`src/rtl/alu_exec_stage_if.sv`:
```
// Handshake bundle for the execute-stage ALU.
//   master: operation producer and result consumer (decode/MEM side)
//   slave : the ALU stage itself
// Signals:
//   in_valid/in_ready         operation handshake
//   alu_ctl/src_a/src_b/in_tag operation payload
//   out_valid/out_ready       result handshake
//   result/zero/overflow/out_tag/out_illegal  head-entry payload
//   illegal_sticky            latched "an illegal op was accepted"
interface alu_exec_stage_if #(
  parameter int unsigned WIDTH = 32,
  parameter int unsigned TAGW  = 5
);
  logic             in_valid;
  logic             in_ready;
  logic [3:0]       alu_ctl;
  logic [WIDTH-1:0] src_a;
  logic [WIDTH-1:0] src_b;
  logic [TAGW-1:0]  in_tag;
  logic             out_valid;
  logic             out_ready;
  logic [WIDTH-1:0] result;
  logic             zero;
  logic             overflow;
  logic [TAGW-1:0]  out_tag;
  logic             out_illegal;
  logic             illegal_sticky;

  modport master (
    output in_valid, alu_ctl, src_a, src_b, in_tag, out_ready,
    input  in_ready, out_valid, result, zero, overflow, out_tag, out_illegal, illegal_sticky
  );

  modport slave (
    input  in_valid, alu_ctl, src_a, src_b, in_tag, out_ready,
    output in_ready, out_valid, result, zero, overflow, out_tag, out_illegal, illegal_sticky
  );
endinterface

```
`src/rtl/alu_exec_stage.sv`:
```
// Execute-stage ALU with a 2-entry output buffer toward the EX/MEM boundary.
// Ports:
//   clk    rising-edge clock
//   reset  synchronous active-high reset; overrides flush and handshakes
//   flush  synchronous pipeline flush; drops buffered and same-cycle results
//   bus    alu_exec_stage_if.slave: operation in, result out (valid/ready both sides)
// in_ready depends only on the registered occupancy, so there is no combinational
// path from out_ready to in_ready.
module alu_exec_stage #(
  parameter int unsigned WIDTH = 32,
  parameter int unsigned TAGW  = 5
) (
  input logic             clk,
  input logic             reset,
  input logic             flush,
  alu_exec_stage_if.slave bus
);

  localparam logic [3:0] CtlAnd = 4'd0;
  localparam logic [3:0] CtlOr  = 4'd1;
  localparam logic [3:0] CtlAdd = 4'd2;
  localparam logic [3:0] CtlSub = 4'd6;
  localparam logic [3:0] CtlSlt = 4'd7;
  localparam logic [3:0] CtlNor = 4'd12;

  typedef struct packed {
    logic             illegal;
    logic             ovf;
    logic             zero;
    logic [TAGW-1:0]  tag;
    logic [WIDTH-1:0] res;
  } entry_t;

  entry_t     ent_q [2];  // ent_q[0] is always the head
  entry_t     ent_new;
  logic [1:0] count_q, count_d;
  logic       sticky_q;
  logic       push, pop;

  logic [WIDTH-1:0] sum, diff;
  logic             sign_a, sign_b;

  assign bus.in_ready  = (count_q != 2'd2);
  assign bus.out_valid = (count_q != 2'd0);

  assign push = bus.in_valid && bus.in_ready;
  assign pop  = bus.out_valid && bus.out_ready;

  assign sum    = bus.src_a + bus.src_b;
  assign diff   = bus.src_a - bus.src_b;
  assign sign_a = bus.src_a[WIDTH-1];
  assign sign_b = bus.src_b[WIDTH-1];

  always_comb begin
    ent_new     = '0;
    ent_new.tag = bus.in_tag;
    case (bus.alu_ctl)
      CtlAnd: ent_new.res = bus.src_a & bus.src_b;
      CtlOr:  ent_new.res = bus.src_a | bus.src_b;
      CtlAdd: begin
        ent_new.res = sum;
        ent_new.ovf = (sign_a == sign_b) && (sum[WIDTH-1] != sign_a);
      end
      CtlSub: begin
        ent_new.res = diff;
        ent_new.ovf = (sign_a != sign_b) && (diff[WIDTH-1] != sign_a);
      end
      CtlSlt: ent_new.res = {{(WIDTH-1){1'b0}}, ($signed(bus.src_a) < $signed(bus.src_b))};
      CtlNor: ent_new.res = ~(bus.src_a | bus.src_b);
      default: ent_new.illegal = 1'b1;
    endcase
    ent_new.zero = (ent_new.res == '0);
  end

  always_comb begin
    count_d = count_q;
    case ({push, pop})
      2'b10:   count_d = count_q + 2'd1;
      2'b01:   count_d = count_q - 2'd1;
      default: count_d = count_q;
    endcase
  end

  always_ff @(posedge clk) begin
    if (reset) begin
      count_q  <= '0;
      ent_q[0] <= '0;
      ent_q[1] <= '0;
      sticky_q <= 1'b0;
    end else if (flush) begin
      count_q <= '0;
    end else begin
      count_q <= count_d;
      if (push && ent_new.illegal) begin
        sticky_q <= 1'b1;
      end
      if (pop) begin
        ent_q[0] <= ent_q[1];
      end
      // Push lands in the head slot when the buffer is (or is becoming) empty at the head.
      if (push) begin
        if (count_q == 2'd0 || pop) begin
          ent_q[0] <= ent_new;
        end else begin
          ent_q[1] <= ent_new;
        end
      end
    end
  end

  assign bus.result         = ent_q[0].res;
  assign bus.zero           = ent_q[0].zero;
  assign bus.overflow       = ent_q[0].ovf;
  assign bus.out_tag        = ent_q[0].tag;
  assign bus.out_illegal    = ent_q[0].illegal;
  assign bus.illegal_sticky = sticky_q;

endmodule
```
`src/flat_wrapper.sv`:
```
// flat-port wrapper written by rule: the top's interface ports become plain ports
module alu_exec_stage_flat 
#(
  parameter int unsigned WIDTH = 32,
  parameter int unsigned TAGW  = 5
)
  (clk, reset, flush, bus_in_valid, bus_alu_ctl, bus_src_a, bus_src_b, bus_in_tag, bus_out_ready, bus_in_ready, bus_out_valid, bus_result, bus_zero, bus_overflow, bus_out_tag, bus_out_illegal, bus_illegal_sticky);
  alu_exec_stage_if #(.WIDTH(WIDTH), .TAGW(TAGW)) bus_i ();
  input logic clk;
  input logic reset;
  input logic flush;
  input wire logic [$bits(bus_i.in_valid)-1:0] bus_in_valid;
  input wire logic [$bits(bus_i.alu_ctl)-1:0] bus_alu_ctl;
  input wire logic [$bits(bus_i.src_a)-1:0] bus_src_a;
  input wire logic [$bits(bus_i.src_b)-1:0] bus_src_b;
  input wire logic [$bits(bus_i.in_tag)-1:0] bus_in_tag;
  input wire logic [$bits(bus_i.out_ready)-1:0] bus_out_ready;
  output wire logic [$bits(bus_i.in_ready)-1:0] bus_in_ready;
  output wire logic [$bits(bus_i.out_valid)-1:0] bus_out_valid;
  output wire logic [$bits(bus_i.result)-1:0] bus_result;
  output wire logic [$bits(bus_i.zero)-1:0] bus_zero;
  output wire logic [$bits(bus_i.overflow)-1:0] bus_overflow;
  output wire logic [$bits(bus_i.out_tag)-1:0] bus_out_tag;
  output wire logic [$bits(bus_i.out_illegal)-1:0] bus_out_illegal;
  output wire logic [$bits(bus_i.illegal_sticky)-1:0] bus_illegal_sticky;
  assign bus_i.in_valid = bus_in_valid;
  assign bus_i.alu_ctl = bus_alu_ctl;
  assign bus_i.src_a = bus_src_a;
  assign bus_i.src_b = bus_src_b;
  assign bus_i.in_tag = bus_in_tag;
  assign bus_i.out_ready = bus_out_ready;
  assign bus_in_ready = bus_i.in_ready;
  assign bus_out_valid = bus_i.out_valid;
  assign bus_result = bus_i.result;
  assign bus_zero = bus_i.zero;
  assign bus_overflow = bus_i.overflow;
  assign bus_out_tag = bus_i.out_tag;
  assign bus_out_illegal = bus_i.out_illegal;
  assign bus_illegal_sticky = bus_i.illegal_sticky;
  alu_exec_stage #(.WIDTH(WIDTH), .TAGW(TAGW)) u_core (.clk(clk), .reset(reset), .flush(flush), .bus(bus_i));
endmodule
```
`config.mk`:
```
export PLATFORM = ihp-sg13g2
export DESIGN_NAME = alu_exec_stage_flat
export DESIGN_NICKNAME = d
export VERILOG_FILES = /design/src/rtl/alu_exec_stage_if.sv /design/src/rtl/alu_exec_stage.sv /design/src/flat_wrapper.sv
export SDC_FILE = /design/constraint.sdc
export NUM_CORES = 1
export LEC_CHECK = 0
export BUFFER_PORTS_ARGS = -buffer_cell sg13g2_buf_4
export CAP_MARGIN = 15
export CORE_ASPECT_RATIO = 1.5
export CORE_MARGIN = 24
export CORE_UTILIZATION = 36
export CTS_CLUSTER_SIZE = 4
export DETAILED_ROUTE_END_ITERATION = 6
export PLACE_DENSITY = 0.52
export SLEW_MARGIN = 15
export SYNTH_ARGS = -nofsm -noshare
export SYNTH_HDL_FRONTEND = slang
export SYNTH_SLANG_ARGS = --single-unit
```
`constraint.sdc`:
```
create_clock -name clk -period 4.17 [get_ports clk]
set_clock_uncertainty 0.1 [all_clocks]
set_input_delay 0.417 -clock clk [delete_from_list [all_inputs] [get_ports clk]]
set_output_delay 0.417 -clock clk [all_outputs]
set_load 0.02 [all_outputs]
```
==> results of run 1 <==
==> state kept, by name (all words and copies together), names as in the netlist <==
name,flops
u_core.ent_q,80
u_core.count_q,2
u_core.bus.illegal_sticky,1
==> how the worst min path moves through the flow <==
stage | slack, ps | to | depth (start not counted)
after CTS | 160 | u_core.bus.illegal_sticky | 2
final | 180 | u_core.bus.illegal_sticky | 2
after global placement | 170 | u_core.ent_q[0][51] | 2
after detailed placement | 180 | u_core.ent_q[0][51] | 2
after global routing | 150 | u_core.bus.illegal_sticky | 2
after floorplan | 160 | u_core.ent_q[0][29] | 2
==> synth_stat cells (8+ instances only) <==
| cell | n | area (µm²) |
|---|---|---|
| a21o_1 | 28 | 356 |
| a21oi_1 | 99 | 898 |
| a221oi_1 | 40 | 581 |
| a22oi_1 | 76 | 824 |
| and2_1 | 24 | 218 |
| and3_1 | 9 | 114 |
| buf_1 | 141 | 1020 |
| buf_2 | 14 | 127 |
| dfrbpq_1 | 83 | 4070 |
| inv_1 | 99 | 539 |
| mux2_1 | 21 | 381 |
| nand2_1 | 134 | 973 |
| nand2b_1 | 27 | 245 |
| nand3_1 | 31 | 281 |
| nand4_1 | 16 | 174 |
| nor2_1 | 98 | 711 |
| nor2b_1 | 31 | 281 |
| nor3_1 | 49 | 445 |
| nor4_1 | 9 | 98.0 |
| o21ai_1 | 172 | 1560 |
| or2_1 | 16 | 145 |
| or3_1 | 9 | 114 |
| or4_1 | 8 | 116 |
| xnor2_1 | 29 | 421 |
| xor2_1 | 18 | 261 |
==> power by group <==
| group | switching (W) | internal (W) |
|---|---|---|
| Clock | 0.000260 | 0.000578 |
| Sequential | 0.00000462 | 0.00110 |
| Combinational | 0.000303 | 0.000189 |
==> cell families (layout without fill, tap and decap cells) <==
logic type | count (synthesis) | after routing | synth area share [%]
AO/OA/AOI/OAI | 417 | 417 | 27.5
flip-flops | 83 | 83 | 26.3
XOR/XNOR | 47 | 47 | 4.42
multiplexers | 21 | 21 | 2.47
buffers and inverters | 263 | 341 | 12.3
AND/OR/NAND/NOR | 478 | 478 | 27.0
other | 1 | 83 | 0.0470
==> layout make-up <==
cell class              count  area [µm²]
tie cells                  83         602
clock buffers              25         764
fillers                  2751       24300
flip-flops and latches     83        4070
repair buffers            214        2430
inverters                  99         539
multi-input cells         963        9480
clock inverters             3        16.3
==> through the flow <==
step | util [%] | worst slack [ps]
floorplan | - | 1020
global placement | 40.6 | 298
detailed placement | 40.6 | 225
CTS | 42.4 | 526
global route | 42.4 | 249
finish | 42.4 | 521
==> per-layer routing <==
layer / share of wire, % / vias up
Metal1: - / 4788
Metal2: 51 / 4324
Metal3: 44 / 264
Metal4: 4.8 / 2
Metal5: 0.0049 / -
==> results_dict.tcl, run 1 <==
set metrics [dict create \
    total_power_w 0.00243 \
    p_leak_nw 1590 \
    initialDrtViolationCount 691 \
    clk_pin_slew_ps 30 \
    drv_slew 0 \
    cts_max_path_buffers 3 \
    wl_metal3_um 18000 \
    regToRegSetupSlack_ps 2230 \
    tritoncts "done" \
    outcome "finished clean" \
    drv_fanout 0 \
    die_x_um 217 \
    top_usage_layer "Metal2" \
    root_buffer "buf_8" \
    tap_cells 0 \
    wl_metal4_um 1990 \
    crit_end "u_core.ent_q[0][77]" \
    path_cells "buf_4 > buf_1 > nand2b_2 > nand2_1 > a221oi_1 > o21ai_1 > a221oi_1 > nor3_1 > o21ai_1 > nand2_1 > xnor2_1 > a221oi_1 > nand4_1 > nor4_1 > nand4_1 > nor4_2 > nand4_1 > o21ai_1" \
    rsz0062_at_grt "false" \
    worstPathRequired_ps 4220 \
    path_buf_inv 2 \
    min_path_type "input pin to register" \
    dpl.cell_count 1442 \
    ctsHoldBuffers 0 \
    grt_pass1_wl_um 62700 \
    r2r-start "u_core.count_q[0]" \
    ctsHtreeMaxLevel 4 \
    syn_inst 1310 \
    cts-resized-gates 0 \
    start_kind "input pin" \
    viasPerCell 6.38 \
    path_class "input pin to register" \
    drt-metal2-wl_um 21100 \
    worstPathArrival_ps 3690 \
    worstSkewPairLatency_ps 280 \
    final_hold_viol_count 0 \
    ys.flop_type "dfrbpq_1" \
    port_buffers 120 \
    fmax_mhz 274 \
    ys_ff_latch 83 \
    die_y_um 302 \
    vdd_drop_max_mv 3.08 \
    grt_use_metal2_pct 21.2 \
    cts_sinks 83 \
    diodes 0 \
    path_max_fanout 7 \
    grt_use_total_pct 8.27 \
    hold_start "reset" \
    final_cell_mix "o21ai_1, nand2_1, buf_4, inv_1, a21oi_1" \
    maxSlewHeadroom_pct 74.3 \
    final_cell_count_no_fill 1470 \
    wire_per_inst_um 28.0 \
    dp_hpwl_um 34200 \
    synth-seq-area-share_pct 26.3 \
    final.min_clock_period_ps 3650 \
    cts_buffers 25 \
    final_nets 1547 \
    drc 0 \
    io_pins 121 \
    cp.depth 18 \
    drtAntennaViolNets 0 \
    worst_slew_pin_slew_ps 646 \
    r2r-end "u_core.ent_q[0][36]" \
    fin_crit_sh_pct 87.5 \
    grt_max_degree 9 \
    drt-total-wl_um 41100 \
    synth_cell_types 38 \
    critPathSlowestCell "a221oi_1" \
    fin_area_mm2 0.0179 \
    r2r_cells 8 \
    grt_pass1_vias 9107 \
    use_metal4_pct 0.190 \
    syn_area_per_cell_um2 11.8 \
    startpoint "bus_src_a[0]" \
    ys_warn_count 1 \
    area_delta_synth_final_pct 15.8 \
    timing.hold.ws_ps 176 \
    grt_overflow_total 0 \
    antenna_found_initial 0 \
    vias 9378 \
    powerDensity_mw_per_mm2 136 \
    coreArea_mm2 0.0422 \
    tns_ps 0 \
    endpoint_kind "register" \
    drive_gt1_share_pct 10.5 \
    die_area_mm2 0.0655 \
    postCtsSetupBuffers 0 \
    initial_core_util_pct 36.6 \
    first_pass_iters 5 \
    metal3_usage_pct 12.7 \
    syn_area_mm2 0.0154 \
    max_cap_viol_count 0 \
    placed_area_mm2 0.0171 \
    setup_viol_count_final 0 \
    critPathTopFamily "compound AO/OA/AOI/OAI gates" \
    routabilityCongestion 0.523 \
    row_count 66 \
    critPathMaxStageDelay_ps 390 \
    layout_commonest_cell "o21ai_1" \
]
Note: power is estimated with default switching activity, not from simulation.
==> run 2, diff against run 1 <==
--- a/config.mk
+++ b/config.mk
@@ -12,7 +12,7 @@
 export CORE_UTILIZATION = 36
 export CTS_CLUSTER_SIZE = 4
 export DETAILED_ROUTE_END_ITERATION = 6
-export PLACE_DENSITY = 0.52
+export PLACE_DENSITY = 0.54
 export SLEW_MARGIN = 15
 export SYNTH_ARGS = -nofsm -noshare
 export SYNTH_HDL_FRONTEND = slang
==> run 2 against run 1 <==
Flip-flop and latch count stayed put. Sequential share of layout area hardly changed. Total power is 0.15% higher. Via count is 1.1% lower. Critical endpoint unchanged.
==> results_dict.tcl, run 2 (same netlist as run 1, synthesis figures left out) <==
set metrics [dict create \
    drtAntennaViolNets 0 \
    p_switching_w 0.000572 \
    rsz0062_at_grt "false" \
    hold_start "reset" \
    drt-total-wl_um 40600 \
    nFillCells 2796 \
    first_pass_iters 5 \
    clk_pin_slew_ps 30 \
    path_max_fanout 8 \
    antenna_found_initial 0 \
    area_delta_synth_final_pct 15.7 \
    tns_ps 0 \
    grt_overflow_total 0 \
    regToRegSetupSlack_ps 2210 \
    min_to "u_core.bus.illegal_sticky" \
    row_count 66 \
    drv_fanout 0 \
    tap_cells 0 \
    ctsHtreeMaxLevel 4 \
    multi_input_comb_area_mm2 0.00948 \
    maxSlewHeadroom_pct 74.5 \
    seqPwrFrac_pct 45.2 \
    die_y_um 302 \
    worstPathArrival_ps 3580 \
    largest_reg_flops 80 \
    r2r_cells 10 \
    fin_crit_sh_pct 84.7 \
    postCtsSetupBuffers 0 \
    fmax_mhz 283 \
    power_frac_comb_pct 20.1 \
    max_cap_viol_count 0 \
    final.min_clock_period_ps 3530 \
    initial_core_util_pct 36.6 \
    ff_latch_area_mm2 0.00407 \
    grt_pass1_wl_um 61500 \
    r2r-start "u_core.count_q[1]" \
    cts_buffers 25 \
    outcome "finished clean" \
    dp_hpwl_um 33800 \
    coreArea_mm2 0.0422 \
    cts-resized-gates 0 \
    grt_use_total_pct 8.03 \
    grt_max_degree 9 \
    holdPathStages 2 \
    setup_viol_count_final 0 \
    final_hold_viol_count 0 \
    die_area_mm2 0.0655 \
    initialDrtViolationCount 578 \
    path_class "input pin to register" \
    regMostFlops "u_core.ent_q" \
    drc 0 \
    r2r-end "u_core.ent_q[0][38]" \
    p_int_w 0.00186 \
    io_pins 121 \
    cts_max_path_buffers 3 \
    tritoncts "done" \
    drv_slew 0 \
    worstSkewPairLatency_ps 290 \
    vdd_drop_max_mv 3.20 \
    p_clk_share_pct 34.7 \
    p_leak_nw 1580 \
    ctsHoldBuffers 0 \
    diodes 0 \
    root_buffer "buf_8" \
    vias 9274 \
    start_kind "input pin" \
    wire_per_inst_um 27.7 \
    port_buffers 120 \
    cts_sinks 83 \
    routabilityCongestion 0.520 \
    postLayoutCoreUtil_pct 42.4 \
    final_cell_mix "o21ai_1, nand2_1, buf_4, inv_1, a21oi_1" \
    worst_slew_pin_slew_ps 638 \
    worstPathRequired_ps 4220 \
    endpoint_kind "register" \
    viasPerCell 6.32 \
    powerDensity_mw_per_mm2 136 \
    layout_commonest_cell "o21ai_1" \
    final_nets 1545 \
    grt_pass1_vias 8989 \
    min_path_type "input pin to register" \
    die_x_um 217 \
    drive_gt1_share_pct 10.5 \
    p_sw_share_pct 23.5 \
]
-- run 2: changes by cell type in the layout (fill, tap and decap cells not counted) --
cell,change
buf_1,-1
buf_2,-1
-- run 2: how the worst max path moves through the flow --
stage	endpoint	depth (start not counted)	slack, ps	from
2_1_floorplan	u_core.ent_q[0][77]	20	1020	bus_src_b[10]
3_3_place_gp	u_core.ent_q[0][77]	18	430	bus_src_a[2]
3_5_place_dp	u_core.ent_q[0][77]	18	310	bus_src_a[2]
4_1_cts	u_core.ent_q[0][77]	18	600	bus_src_a[2]
5_1_grt	u_core.ent_q[0][77]	18	290	bus_src_a[2]
6_report	u_core.ent_q[0][77]	18	640	bus_src_a[2]
-- run 2: power by group through the flow --
stage	Sequential, W	Combinational [W]	Clock (W)
after floorplan	0.00111	0.000354	0
after CTS	0.00110	0.000487	0.000854
after global placement	0.00111	0.000485	0
after detailed placement	0.00111	0.000485	0
final	0.00110	0.000491	0.000844
after global routing	0.00110	0.000543	0.000891
-- run 2: routing by layer --
| layer | up-vias | GRT usage [%] | routed length (µm) |
|---|---|---|---|
| Metal3 | 189 | 12.2 | 17600 |
| Metal4 | 0 | 0.115 | 1380 |
| Metal2 | 4292 | 20.9 | 21700 |
| Metal5 | - | 0 | 0 |
| Metal1 | 4793 | - | - |
-- run 2: worst max-delay path, cell delays in order --
cell and delay, ps:
buf_4 80, buf_1 150, nand2b_1 120, and2_1 100
a221oi_1 240, o21ai_1 240, a221oi_1 320, or4_1 260
a221oi_1 150, or4_1 290, nand4_1 90, nand4_1 260
a221oi_1 180, a21o_1 140, a21oi_1 130, nor2_1 90
nand4_1 170, o21ai_1 130
-- run 2: layout make-up --
type,instances,area share (%)
Clock buffer,25,4.27
Clock inverter,3,0.0914
Inverter,99,3.01
Multi-Input combinational cell,963,53.0
Sequential cell,83,22.7
Tie cell,83,3.37
Timing Repair Buffer,212,13.5
-- run 2: metrics by stage --
stage	hold slack (ps)	setup slack, ps	cells	cell area (µm²)	total power, W
6_report	179	636	1468	17900	0.00244
5_1_grt	162	287	1468	17900	0.00254
4_1_cts	158	605	1468	17900	0.00244
3_5_place_dp	175	310	1440	17100	0.00160
3_3_place_gp	171	426	1440	17100	0.00160
2_1_floorplan	160	1020	1392	16000	0.00146
